--- config.mk ---
export PLATFORM = ihp-sg13g2
export DESIGN_NAME = transactions_rx_fsm
export DESIGN_NICKNAME = d
export VERILOG_FILES = /design/src/rtl/transactions_rx_fsm.sv
export SDC_FILE = /design/constraint.sdc
export NUM_CORES = 1
export LEC_CHECK = 0
export BUFFER_PORTS_ARGS = -buffer_cell sg13g2_buf_2
export CAP_MARGIN = 5
export CORE_AREA = 25 25 194 197
export CTS_BUF_LIST = sg13g2_buf_4 sg13g2_buf_8 sg13g2_buf_16
export DETAILED_ROUTE_END_ITERATION = 10
export DIE_AREA = 0 0 219 222
export GPL_ROUTABILITY_DRIVEN = 0
export SLEW_MARGIN = 20
export SYNTH_ARGS = -nofsm -noshare
export SYNTH_HDL_FRONTEND = slang
export SYNTH_SLANG_ARGS = --single-unit
--- constraint.sdc ---
create_clock -name sb_clk -period 4.5 [get_ports sb_clk]
set_clock_uncertainty 0.05 [all_clocks]
set_input_delay 1.125 -clock sb_clk [delete_from_list [all_inputs] [get_ports sb_clk]]
set_output_delay 1.125 -clock sb_clk [all_outputs]
set_load 0.005 [all_outputs]
--- src/rtl/transactions_rx_fsm.sv ---
// Sideband receive-side transaction parser: deserializes 10-bit SBRX frames,
// recognizes DLE/STX/LSE/CLSE/ETX framing, checks CRC-16 and reports results.
module transactions_rx_fsm (
    input  logic        sb_clk,
    input  logic        rst,
    input  logic        sbrx_i,
    input  logic        rx_en_i,
    output logic [2:0]  trans_rcvd_o,
    output logic [7:0]  at_addr_o,
    output logic [7:0]  at_len_o,
    output logic [23:0] at_data_o,
    output logic        crc_err_o,
    output logic        frame_err_o,
    output logic        parse_err_o,
    output logic        rx_busy_o
);

    localparam logic [7:0] SymDle    = 8'hFE;
    localparam logic [7:0] SymStxCmd = 8'h05;
    localparam logic [7:0] SymStxRsp = 8'h04;
    localparam logic [7:0] SymLse    = 8'h80;
    localparam logic [7:0] SymClse   = 8'h7F;
    localparam logic [7:0] SymEtx    = 8'h40;
    localparam logic [7:0] AtLen     = 8'h03;

    typedef enum logic {RxIdle, RxBits} rx_state_e;

    typedef enum logic [3:0] {
        PIdle, PDle1, PLse, PCmdAddr, PCmdLen, PRspAddr, PRspLen,
        PRspD0, PRspD1, PRspD2, PCrcHi, PCrcLo, PDle2, PEtx
    } p_state_e;

    rx_state_e   rx_state_q, rx_state_d;
    logic [3:0]  bit_cnt_q, bit_cnt_d;
    logic [7:0]  shift_q, shift_d;
    logic        sym_valid_q, sym_valid_d;
    logic        sym_ferr_q, sym_ferr_d;

    p_state_e    p_state_q, p_state_d;
    logic [15:0] crc_q, crc_d;
    logic [15:0] rcv_crc_q, rcv_crc_d;
    logic [7:0]  sh_addr_q, sh_addr_d;
    logic [7:0]  sh_len_q, sh_len_d;
    logic [23:0] sh_data_q, sh_data_d;
    logic        is_rsp_q, is_rsp_d;
    logic [2:0]  trans_q, trans_d;
    logic [7:0]  at_addr_q, at_addr_d;
    logic [7:0]  at_len_q, at_len_d;
    logic [23:0] at_data_q, at_data_d;
    logic        crc_err_q, crc_err_d;
    logic        frame_err_q, frame_err_d;
    logic        parse_err_q, parse_err_d;

    // CRC-16/0x8005 update with one byte, MSB first
    function automatic logic [15:0] crc_upd(input logic [15:0] c, input logic [7:0] b);
        logic [15:0] r;
        r = c;
        for (int i = 7; i >= 0; i--) begin
            r = (r[15] ^ b[i]) ? ({r[14:0], 1'b0} ^ 16'h8005) : {r[14:0], 1'b0};
        end
        return r;
    endfunction

    // Deserializer next state: start bit, 8 data bits LSB first, stop bit
    always_comb begin
        rx_state_d  = rx_state_q;
        bit_cnt_d   = bit_cnt_q;
        shift_d     = shift_q;
        sym_valid_d = 1'b0;
        sym_ferr_d  = 1'b0;
        if (!rx_en_i) begin
            rx_state_d = RxIdle;
            bit_cnt_d  = 4'd0;
        end else begin
            case (rx_state_q)
                RxIdle: begin
                    if (!sbrx_i) begin
                        rx_state_d = RxBits;
                        bit_cnt_d  = 4'd1;
                    end
                end
                RxBits: begin
                    if (bit_cnt_q == 4'd9) begin
                        rx_state_d  = RxIdle;
                        bit_cnt_d   = 4'd0;
                        sym_valid_d = sbrx_i;
                        sym_ferr_d  = ~sbrx_i;
                    end else begin
                        shift_d   = {sbrx_i, shift_q[7:1]};
                        bit_cnt_d = bit_cnt_q + 4'd1;
                    end
                end
                default: rx_state_d = RxIdle;
            endcase
        end
    end

    // Parser next state, shadow capture, CRC accumulation and result pulses
    always_comb begin
        p_state_d   = p_state_q;
        crc_d       = crc_q;
        rcv_crc_d   = rcv_crc_q;
        sh_addr_d   = sh_addr_q;
        sh_len_d    = sh_len_q;
        sh_data_d   = sh_data_q;
        is_rsp_d    = is_rsp_q;
        at_addr_d   = at_addr_q;
        at_len_d    = at_len_q;
        at_data_d   = at_data_q;
        trans_d     = 3'd0;
        crc_err_d   = 1'b0;
        frame_err_d = 1'b0;
        parse_err_d = 1'b0;
        if (!rx_en_i) begin
            p_state_d = PIdle;
        end else if (sym_ferr_q) begin
            // A broken frame aborts whatever was in progress
            frame_err_d = 1'b1;
            p_state_d   = PIdle;
        end else if (sym_valid_q) begin
            case (p_state_q)
                PIdle: begin
                    if (shift_q == SymDle) begin
                        p_state_d = PDle1;
                        crc_d     = 16'hFFFF;
                    end
                end
                PDle1: begin
                    if (shift_q == SymStxCmd || shift_q == SymStxRsp) begin
                        is_rsp_d  = (shift_q == SymStxRsp);
                        crc_d     = crc_upd(crc_q, shift_q);
                        p_state_d = (shift_q == SymStxRsp) ? PRspAddr : PCmdAddr;
                    end else if (shift_q == SymLse) begin
                        p_state_d = PLse;
                    end else begin
                        parse_err_d = 1'b1;
                        p_state_d   = PIdle;
                    end
                end
                PLse: begin
                    if (shift_q == SymClse) trans_d = 3'd4;
                    else                    parse_err_d = 1'b1;
                    p_state_d = PIdle;
                end
                PCmdAddr, PRspAddr: begin
                    sh_addr_d = shift_q;
                    crc_d     = crc_upd(crc_q, shift_q);
                    p_state_d = (p_state_q == PRspAddr) ? PRspLen : PCmdLen;
                end
                PCmdLen, PRspLen: begin
                    if (shift_q == AtLen) begin
                        sh_len_d  = shift_q;
                        crc_d     = crc_upd(crc_q, shift_q);
                        p_state_d = (p_state_q == PRspLen) ? PRspD0 : PCrcHi;
                    end else begin
                        parse_err_d = 1'b1;
                        p_state_d   = PIdle;
                    end
                end
                PRspD0: begin
                    sh_data_d[23:16] = shift_q;
                    crc_d            = crc_upd(crc_q, shift_q);
                    p_state_d        = PRspD1;
                end
                PRspD1: begin
                    sh_data_d[15:8] = shift_q;
                    crc_d           = crc_upd(crc_q, shift_q);
                    p_state_d       = PRspD2;
                end
                PRspD2: begin
                    sh_data_d[7:0] = shift_q;
                    crc_d          = crc_upd(crc_q, shift_q);
                    p_state_d      = PCrcHi;
                end
                PCrcHi: begin
                    rcv_crc_d[15:8] = shift_q;
                    p_state_d       = PCrcLo;
                end
                PCrcLo: begin
                    rcv_crc_d[7:0] = shift_q;
                    p_state_d      = PDle2;
                end
                PDle2: begin
                    if (shift_q == SymDle) begin
                        p_state_d = PEtx;
                    end else begin
                        parse_err_d = 1'b1;
                        p_state_d   = PIdle;
                    end
                end
                PEtx: begin
                    if (shift_q != SymEtx) begin
                        parse_err_d = 1'b1;
                    end else if (crc_q == rcv_crc_q) begin
                        trans_d   = is_rsp_q ? 3'd3 : 3'd2;
                        at_addr_d = sh_addr_q;
                        at_len_d  = sh_len_q;
                        if (is_rsp_q) at_data_d = sh_data_q;
                    end else begin
                        crc_err_d = 1'b1;
                    end
                    p_state_d = PIdle;
                end
                default: p_state_d = PIdle;
            endcase
        end
    end

    // State and output registers
    always_ff @(posedge sb_clk or negedge rst) begin
        if (!rst) begin
            rx_state_q  <= RxIdle;
            bit_cnt_q   <= 4'd0;
            shift_q     <= 8'd0;
            sym_valid_q <= 1'b0;
            sym_ferr_q  <= 1'b0;
            p_state_q   <= PIdle;
            crc_q       <= 16'hFFFF;
            rcv_crc_q   <= 16'd0;
            sh_addr_q   <= 8'd0;
            sh_len_q    <= 8'd0;
            sh_data_q   <= 24'd0;
            is_rsp_q    <= 1'b0;
            trans_q     <= 3'd0;
            at_addr_q   <= 8'd0;
            at_len_q    <= 8'd0;
            at_data_q   <= 24'd0;
            crc_err_q   <= 1'b0;
            frame_err_q <= 1'b0;
            parse_err_q <= 1'b0;
        end else begin
            rx_state_q  <= rx_state_d;
            bit_cnt_q   <= bit_cnt_d;
            shift_q     <= shift_d;
            sym_valid_q <= sym_valid_d;
            sym_ferr_q  <= sym_ferr_d;
            p_state_q   <= p_state_d;
            crc_q       <= crc_d;
            rcv_crc_q   <= rcv_crc_d;
            sh_addr_q   <= sh_addr_d;
            sh_len_q    <= sh_len_d;
            sh_data_q   <= sh_data_d;
            is_rsp_q    <= is_rsp_d;
            trans_q     <= trans_d;
            at_addr_q   <= at_addr_d;
            at_len_q    <= at_len_d;
            at_data_q   <= at_data_d;
            crc_err_q   <= crc_err_d;
            frame_err_q <= frame_err_d;
            parse_err_q <= parse_err_d;
        end
    end

    assign trans_rcvd_o = trans_q;
    assign at_addr_o    = at_addr_q;
    assign at_len_o     = at_len_q;
    assign at_data_o    = at_data_q;
    assign crc_err_o    = crc_err_q;
    assign frame_err_o  = frame_err_q;
    assign parse_err_o  = parse_err_q;
    assign rx_busy_o    = (p_state_q != PIdle);

endmodule

* Word level (Yosys, flattened, before mapping)
Cells that the tools add are included.
** Storage, ports and cells
- Register bits :: 138
- Output and inout bits :: 47
- Bits of input ports :: 4
- Word-level logic and storage cells :: 156
** Cells by class
- Reduce and logical (&&, ||, !) cells :: 20
- Eq/ne operators :: 28
- Muxes and demuxes :: 64
- $add $sub $neg :: 1
- Bitwise logic cells :: 21
** Operators by type and width (number)
- $mux 16 :: 11
- $pmux 16 s4 :: 1
- $mux 4 :: 10
- $pmux 4 s10 :: 1
- $eq 4x4->1 const B :: 7
- $mux 1 :: 27
- $not 3->3 :: 8
- $reduce_and 4->1 :: 6
- $mux 3 :: 6
- $eq 16x16->1 :: 1
- $eq 4x3->1 const B :: 4
- $eq 8x3->1 const B :: 2
- $eq 8x8->1 const B :: 2
- $reduce_and 7->1 :: 2
- $reduce_and 5->1 :: 2
- $eq 4x2->1 const B :: 2
- $eq 8x2->1 const B :: 1
- $eq 8x7->1 const B :: 1
- $mux 2 :: 4
- $ne 8x7->1 const B :: 1
- $pmux 4 s2 :: 1
- $reduce_bool 4->1 :: 2
- $xor 1x1->1 :: 8
- $ne 2x2->1 const B :: 3
- 16 further kinds :: 21

* Depth between registers and ports, before layout
Gate-level depths: netlist (run 1).
- Depth after elaboration :: 18
- Gate-level depth with buffers :: 10
- Mapped depth without buffers :: 7

* Worst setup path before layout (run 1)
No wires, ideal clock.
- Path type :: input to register
- Start point :: input port rx_en_i
- End point :: register at_data_q[0] (netlist: at_data_o[0])
- Data arrival time :: 2126 ps
- Stages :: 9
- Setup slack :: 2206 ps
- Path buffers :: 3
- Cells stage by stage :: nor2b_1 > and2_1 > nand2_1 > nor4_2 > buf_4 > nand2_1 > buf_4 > buf_8 > mux2_1
** On the way
- Cells in the longest elaborated chain, start to end :: 1
** Ends and longest elaborated chain
- from (decl) :: RTL line 7 : input logic rx_en_i,
- $reduce_and 7->1 (no source line)
- to (signal assigned) :: RTL line 247 : at_data_q <= at_data_d;
- to (decl) :: RTL line 49 : logic [23:0] at_data_q, at_data_d;
No other way between the ends.
A chain may end at the register's enable or synchronous reset.

* Worst setup path after layout (run 1)
- Start point :: input port rx_en_i
- End point :: register at_data_q[14] (netlist: at_data_o[14])
The elaborated chain is that of the path after synthesis.

==> flow_metrics.tcl, run 1 <==
set metrics [dict create \
    outcome "finished with violations" \
    violations "fanout limit" \
    overflow 0 \
    p_leak_nw 1063 \
    arrival_ns 2.76 \
    synth.avg_cell_area_sq_um 22.35 \
    num_vias 4048 \
    syn2layout_area_growth_pct 17.37 \
    remaining_drc_errors 0 \
    wl_metal2_mm 10.12 \
    cp_max_fo 8 \
    syn_nets 508 \
    setup_slack_ns 1.934 \
    final_cell_mix "138 x dfrbpq_1, 96 x mux2_1, 50 x buf_2" \
    antenna_found_initial 0 \
    r2r_cells 8 \
    metal4WireLength_um 318 \
    drive_gt1_share_pct 17.52 \
    cts.sinks 138 \
    path_clk_slew_ns 0.02 \
    synth_flop_cell "dfrbpq_1" \
    synthCells 504 \
    port_buffers 50 \
    fin_util_pct 46.12 \
    antenna_cells 0 \
    yosysWarnings 1 \
    fanout_violations 1 \
    crit_required_ns 4.70 \
    dr_wl_metal3_mm 8.530 \
    regToRegEndpoint "crc_q[13]$_DFFE_PN1P_" \
    finalNetCount 618 \
    via_per_inst 6.508 \
    reg2reg_setup_slack_ns 2.20 \
    max-slew-margin-rel_pct 59.86 \
    endpoint_kind "flip-flop" \
    cts_setup_buffers 0 \
    pin_count 51 \
    timing.rr.start "shift_q[0]$_DFFE_PN0P_" \
    dp_hpwl_mm 13.81 \
    die_h_um 222 \
    cts-hold-fix-buffers 0 \
    grtUsageTotal_pct 5.331 \
    min_period_over_period_pct 57.02 \
    cap_viol_max_count 0 \
    synth_area_sq_um 11260 \
    crit_slowest_cell "nand2_1" \
    drtPass1Iterations 4 \
    crit_chain "buf_2 > nor2b_1 > and2_1 > nand2_1 > nor4_2 > nand2_1 > buf_1 > buf_1 > mux2_1" \
    final_common_cell "dfrbpq_1" \
    routed.top_layer "Metal4" \
    dp_slack_ns 1.537 \
    wl_per_cell_um 30.50 \
    ys_types 30 \
    start_util_pct 39.30 \
    clockRootBuffer "buf_8" \
    endpoint "at_data_o[14]$_DFFE_PN0P_" \
    grt_pass1_vias 4263 \
    drv_slew 0 \
    holdPathStages 1 \
    fin_crit_ns 2.566 \
    clk_path_buf_depth 3 \
    cts_tree "done" \
    rsz0062_at_grt "no" \
    grt_pass1_wl_mm 30.05 \
    cpPeakStageDelay_ns 0.27 \
    ys_seq_area_share_pct 60.03 \
    drt_wl_total_mm 18.97 \
    cts_inserted_buffers 49 \
    rows 45 \
    insertion_delay_ns 0.37 \
    drt_iter0_drc 190 \
    postRouteAntennaNets 0 \
    crit_type "in2reg" \
    setup_violations 0 \
    fmax_mhz 389.7 \
    hold_violations 0 \
    tightest_slew_ns 1.007 \
    die-area_sq_um 48620 \
    nWellTaps 0 \
    die_x_um 219 \
    cp-startpoint "rx_en_i" \
    ys_ff_latch 138 \
    fp.coreArea_sq_um 28660 \
    cts_resized 0 \
    tns_ns 0 \
    grt_start_max_net_pins 17 \
    power_density_nw_per_um2 265.5 \
    total_power_w 0.003509 \
    h-tree-depth 5 \
    vdd_drop_max_mv 3.768 \
    start_kind "primary input" \
    hold_path.class "reg2reg" \
]
stage by stage:
stage | instances | hold slack (ns) | cell area [sq um]
6_report | 622 | 0.2195 | 13220
4_1_cts | 622 | 0.2231 | 13220
2_1_floorplan | 504 | 0.2045 | 11260
3_3_place_gp | 563 | 0.2137 | 11660
3_5_place_dp | 563 | 0.2165 | 11660
5_1_grt | 622 | 0.2286 | 13220
state kept, by name, summed over array words and instances, names as in the netlist, 16 cells and up:
signal	count
sh_data_q	24
at_data_o	24
rcv_crc_q	16
crc_q	16
per-layer routing:
metal   up-vias  global-route usage (%)
Metal1     2078                       -
Metal2     1901                   13.52
Metal3       69                   8.372
Metal4        0                 0.01835
Metal5        -                       0
cell usage after synthesis, types with 7 or more instances:
library cell	count	share of area [%]
a21o_1	11	1.2
a21oi_1	11	0.89
and2_1	14	1.1
buf_1	17	1.1
buf_2	11	0.89
dfrbpq_1	138	60
inv_1	12	0.58
mux2_1	96	15
nand2_1	35	2.3
nand2b_1	7	0.56
nand4_1	8	0.77
nor2_1	23	1.5
nor2b_1	7	0.56
nor3_2	7	1.0
nor4_1	8	0.77
o21ai_1	22	1.8
xnor2_1	32	4.1
xor2_1	7	0.90
cell type report:
cell class                      instances  area [sq um]
Clock buffer                           49          1504
Clock inverter                         10         54.43
Fill cell                            1601         15440
Inverter                               12         65.32
Multi-Input combinational cell        317          4046
Sequential cell                       138          6760
Timing Repair Buffer                   96         787.5
critical path: cells and delay by family:
kind | cells | cell delay (ns)
buf+inv | 3 | 0.50
mux | 1 | 0.17
simple gates | 5 | 0.96
power breakdown:
group	internal [W]	total, W	switching [W]
registers	0.00170	0.00174	0.0000403
clock network	0.00106	0.00150	0.000440
logic	0.0000983	0.000267	0.000168
total	0.00286	0.00351	0.000648
kinds of logic (layout without fill, tap and decap cells):
kind of cell	Yosys count	count (layout)	share of synthesized area, %
muxes	96	96	15.47
buffers and inverters	49	167	4.044
xor gates and xnor gates	39	39	5.027
and+or+nand+nor	131	131	10.79
DFF	138	138	60.03
AOI/OAI and AO/OA	51	51	4.638
worst min path at each step:
stage	slack, ns	to	startpoint
after floorplan	0.20	sh_len_q[2]$_DFFE_PN0P_	sh_len_q[2]$_DFFE_PN0P_
after global placement	0.21	sh_len_q[3]$_DFFE_PN0P_	sh_len_q[3]$_DFFE_PN0P_
after detailed placement	0.22	sh_len_q[3]$_DFFE_PN0P_	sh_len_q[3]$_DFFE_PN0P_
after CTS	0.22	sh_len_q[3]$_DFFE_PN0P_	sh_len_q[3]$_DFFE_PN0P_
after global routing	0.23	sh_len_q[3]$_DFFE_PN0P_	sh_len_q[3]$_DFFE_PN0P_
final	0.22	sh_len_q[3]$_DFFE_PN0P_	sh_len_q[3]$_DFFE_PN0P_
(Power assumes the default switching activity.)
==> run 2, diff against run 1 <==
Clock period 4.5 ns to 2.5 ns, I/O delays scaled along.
==> flow_metrics.tcl, run 2 (synthesis results as in run 1) <==
set metrics [dict create \
    drtPass1Iterations 4 \
    cts_resized 0 \
    dp_hpwl_mm 13.84 \
    grt_pass1_wl_mm 29.34 \
    outcome "finished with violations" \
    wl_metal2_mm 10.12 \
    cap_viol_max_count 0 \
    antenna_found_initial 0 \
    clk_path_buf_depth 3 \
    cts_inserted_buffers 49 \
    fp.coreArea_sq_um 28660 \
    finalNetCount 633 \
    max-slew-margin-rel_pct 79.56 \
    p_leak_nw 1058 \
    antenna_cells 0 \
    die_x_um 219 \
    cts_setup_buffers 0 \
    grtUsageTotal_pct 5.291 \
    metal4WireLength_um 264 \
    drv_slew 0 \
    die-area_sq_um 48620 \
    crit_type "reg2reg" \
    remaining_drc_errors 0 \
    crit_required_ns 2.68 \
    final_common_cell "dfrbpq_1" \
    path_clk_slew_ns 0.02 \
    hold_path.class "reg2reg" \
    start_kind "flip-flop" \
    multiInputGateArea_sq_um 4046 \
    n_fill_cell 1574 \
    setup_violations 0 \
    drt_wl_total_mm 18.73 \
    port_buffers 50 \
    power_density_nw_per_um2 474.0 \
    tightest_slew_ns 0.5124 \
    hold-path-endpoint "sh_len_q[4]$_DFFE_PN0P_" \
    syn2layout_area_growth_pct 18.37 \
    cp_max_fo 8 \
    dp.cells 578 \
    cts.sinks 138 \
    fin_crit_ns 2.070 \
    tns_ns 0 \
    total_power_w 0.006319 \
    whs_ns 0.2190 \
    dr_wl_metal3_mm 8.349 \
    cts_tree "done" \
    cts-hold-fix-buffers 0 \
    reg2reg_setup_slack_ns 0.43 \
    seq_area_sq_um 6760 \
    drt_iter0_drc 270 \
    final_cell_mix "138 x dfrbpq_1, 96 x mux2_1, 59 x buf_1" \
    fanout_violations 1 \
    start_util_pct 39.30 \
    r2r_cells 7 \
    insertion_delay_ns 0.36 \
    rows 45 \
    hold_violations 0 \
    via_per_inst 6.237 \
    h-tree-depth 5 \
    wl_per_cell_um 29.41 \
    fin_util_pct 46.51 \
    num_vias 3973 \
    vdd_drop_max_mv 4.037 \
    timing.rr.start "shift_q[4]$_DFFE_PN0P_" \
    rsz0062_at_grt "no" \
    violations "fanout limit" \
    die_h_um 222 \
    arrival_ns 2.25 \
    grt_pass1_vias 4209 \
    holdPathStages 1 \
    nWellTaps 0 \
    pin_count 51 \
    postRouteAntennaNets 0 \
    fmax_mhz 483.1 \
    overflow 0 \
    grt_start_max_net_pins 17 \
    clockRootBuffer "buf_8" \
    endpoint_kind "flip-flop" \
    regToRegEndpoint "crc_q[13]$_DFFE_PN1P_" \
    min_period_over_period_pct 82.81 \
    layout.cells.non_filler 637 \
    hold_path.startpoint "sh_len_q[4]$_DFFE_PN0P_" \
    drive_gt1_share_pct 17.43 \
]
[run 2: cell types whose count changed in the layout (fill, tap and decap cells not counted)]
cell   change
buf_1     +13
buf_2      +2
[run 2: worst max-delay path, cell delays in order (launching register included)]
cell,delay [ns]
dfrbpq_1,0.25
nor4_2,0.24
nand4_1,0.31
a221oi_1,0.46
nand2_2,0.18
buf_1,0.18
buf_1,0.16
o21ai_1,0.12
[run 2: stage by stage]
| stage | worst slack [ns] | cell area (sq um) |
|---|---|---|
| after floorplan | 0.7059 | 11260 |
| after global placement | 0.3811 | 11770 |
| after detailed placement | 0.3375 | 11770 |
| after CTS | 0.4797 | 13330 |
| after global routing | 0.3548 | 13330 |
| final | 0.4298 | 13330 |
[run 2: per-layer routing]
layer | GRT usage (%) | share of wire, %
Metal2 | 13.22 | 54
Metal3 | 8.442 | 45
Metal4 | 0.04588 | 1.4
Metal5 | 0 | 0.021
[run 2: worst max-delay path by stage]
stage,from,to,slack (ns),depth (start not counted)
finish,shift_q[4]$_DFFE_PN0P_,crc_q[13]$_DFFE_PN1P_,0.43,7
global route,shift_q[4]$_DFFE_PN0P_,crc_q[13]$_DFFE_PN1P_,0.35,7
CTS,shift_q[4]$_DFFE_PN0P_,crc_q[13]$_DFFE_PN1P_,0.48,7
detailed placement,rx_en_i,at_data_o[13]$_DFFE_PN0P_,0.34,8
global placement,rx_en_i,at_data_o[11]$_DFFE_PN0P_,0.38,8
floorplan,rx_en_i,at_data_o[0]$_DFFE_PN0P_,0.71,9
[run 2: layout make-up]
cell class | count | area share (%)
Sequential cell | 138 | 50.71
Clock inverter | 10 | 0.4083
Inverter | 12 | 0.4900
Clock buffer | 49 | 11.28
Multi-Input combinational cell | 317 | 30.35
Timing Repair Buffer | 111 | 6.751
[run 2: power by group]
group / switching (W) / internal, W / total [W]
clock: 0.000788 / 0.00191 / 0.00269
sequential: 0.0000729 / 0.00307 / 0.00314
combinational: 0.000309 / 0.000177 / 0.000485
total: 0.00117 / 0.00515 / 0.00632
==> run 3, diff against run 2 <==
Clock period 2.5 ns to 2 ns, I/O delays scaled along.
==> flow_metrics.tcl, run 3 (synthesis results as in run 1) <==
set metrics [dict create \
    grtUsageTotal_pct 5.399 \
    finalNetCount 634 \
    fp.coreArea_sq_um 28660 \
    crit_required_ns 1.45 \
    reg2reg_setup_slack_ns 0.28 \
    crit_slowest_cell "dfrbpq_1" \
    outcome "finished with violations" \
    max-slew-margin-rel_pct 88.63 \
    antenna_found_initial 0 \
    rsz0062_at_grt "no" \
    drv_slew 0 \
    worstPathBufferInverterCount 2 \
    cts_inserted_buffers 49 \
    p_comb_share_pct 7.5 \
    cts_setup_buffers 0 \
    start_util_pct 39.30 \
    postRouteAntennaNets 0 \
    cp_max_fo 7 \
    h-tree-depth 5 \
    violations "fanout limit" \
    cts-hold-fix-buffers 0 \
    nWellTaps 0 \
    tightest_slew_ns 0.2852 \
    fmax_mhz 577.6 \
    fin_crit_ns 1.731 \
    final_common_cell "dfrbpq_1" \
    pin_count 51 \
    dp.cells 579 \
    p_leak_nw 1058 \
    tns_ns 0 \
    vdd_drop_max_mv 10.85 \
    path_clk_slew_ns 0.03 \
    start_kind "flip-flop" \
    insertion_delay_ns 0.37 \
    whs_ns 0.2218 \
    die_h_um 222 \
    hold_path.class "reg2reg" \
    wl_per_cell_um 30.29 \
    crit_family "simple AND/OR/NAND/NOR gates" \
    crit_type "reg2out" \
    p_clk_share_pct 42.7 \
    rows 45 \
    num_vias 4033 \
    overflow 0 \
    cts_resized 0 \
    drt_wl_total_mm 19.33 \
    port_buffers 50 \
    cpPeakStageDelay_ns 0.24 \
    syn2layout_area_growth_pct 18.62 \
    cts_tree "done" \
    clk_path_buf_depth 3 \
    dp_slack_ns 0.09203 \
    clockRootBuffer "buf_8" \
    arrival_ns 1.18 \
    layout.cells.non_filler 638 \
    drive_gt1_share_pct 18.34 \
    swShare_pct 18.40 \
    p_sw_w 0.001452 \
    fanout_violations 1 \
    hold_violations 0 \
    min_period_over_period_pct 86.57 \
    crit_chain "nor2_1 > and2_1 > inv_1 > buf_2" \
    antenna_cells 0 \
    grt_start_max_net_pins 17 \
    grt_pass1_vias 4298 \
    cap_viol_max_count 0 \
    die_x_um 219 \
    remaining_drc_errors 0 \
    drt_iter0_drc 217 \
    setup_violations 0 \
    die-area_sq_um 48620 \
    drtPass1Iterations 4 \
    setup_slack_ns 0.2686 \
    power.share.sequential_pct 49.8 \
    via_per_inst 6.321 \
    dp_hpwl_mm 14.24 \
    intPower_w 0.006437 \
    total_power_w 0.007890 \
    cts.sinks 138 \
    endpoint_kind "primary output" \
    power_density_nw_per_um2 590.6 \
    grt_pass1_wl_mm 29.92 \
    final_cell_mix "138 x dfrbpq_1, 96 x mux2_1, 56 x buf_2" \
]
==> run 3: changes by cell type in the layout (fill, tap and decap cells not counted) <==
cell | previous run | this run
buf_1 | 59 | 54
buf_4 | 0 | 2
buf_2 | 52 | 56
==> run 3: per-stage QoR <==
stage	util, %	instance area [sq um]
2_1_floorplan	-	11260
3_3_place_gp	41.18	11800
3_5_place_dp	41.18	11800
4_1_cts	46.62	13360
5_1_grt	46.62	13360
6_report	46.62	13360
==> run 3: layer usage <==
metal | routed length, um | track usage [%] | vias up
Metal1 | - | - | 2106
Metal2 | 10600 | 13.95 | 1853
Metal3 | 8287 | 8.182 | 72
Metal4 | 433 | 0.1560 | 2
Metal5 | 6 | 0 | -
==> run 3: final timing paths <==
kind                                     startpoint                        to  cells after the start
max in group asynchronous                       rst  rcv_crc_q[6]$_DFFE_PN0P_                      3
min reg2reg                 sh_len_q[4]$_DFFE_PN0P_   sh_len_q[4]$_DFFE_PN0P_                      1
max                        p_state_q[2]$_DFFE_PN0P_                 rx_busy_o                      4
max reg2reg                  shift_q[0]$_DFFE_PN0P_     crc_q[13]$_DFFE_PN1P_                      7
min in group asynchronous                       rst    shift_q[3]$_DFFE_PN0P_                      2
min                         sh_len_q[4]$_DFFE_PN0P_   sh_len_q[4]$_DFFE_PN0P_                      1
==> run 3: power by group through the flow <==
stage	clock (W)	sequential (W)	combinational [W]
2_1_floorplan	0	0.00389	0.000468
3_3_place_gp	0	0.00396	0.000583
3_5_place_dp	0	0.00396	0.000593
4_1_cts	0.00340	0.00393	0.000599
5_1_grt	0.00354	0.00394	0.000655
6_report	0.00337	0.00393	0.000593
==> run 3: area by class of cell <==
type | count | area [sq um]
fillers | 1564 | 15300
flip-flops and latches | 138 | 6760
multi-input cells | 317 | 4046
clock buffers | 49 | 1504
repair buffers | 112 | 929.0
inverters | 12 | 65.32
clock inverters | 10 | 54.43
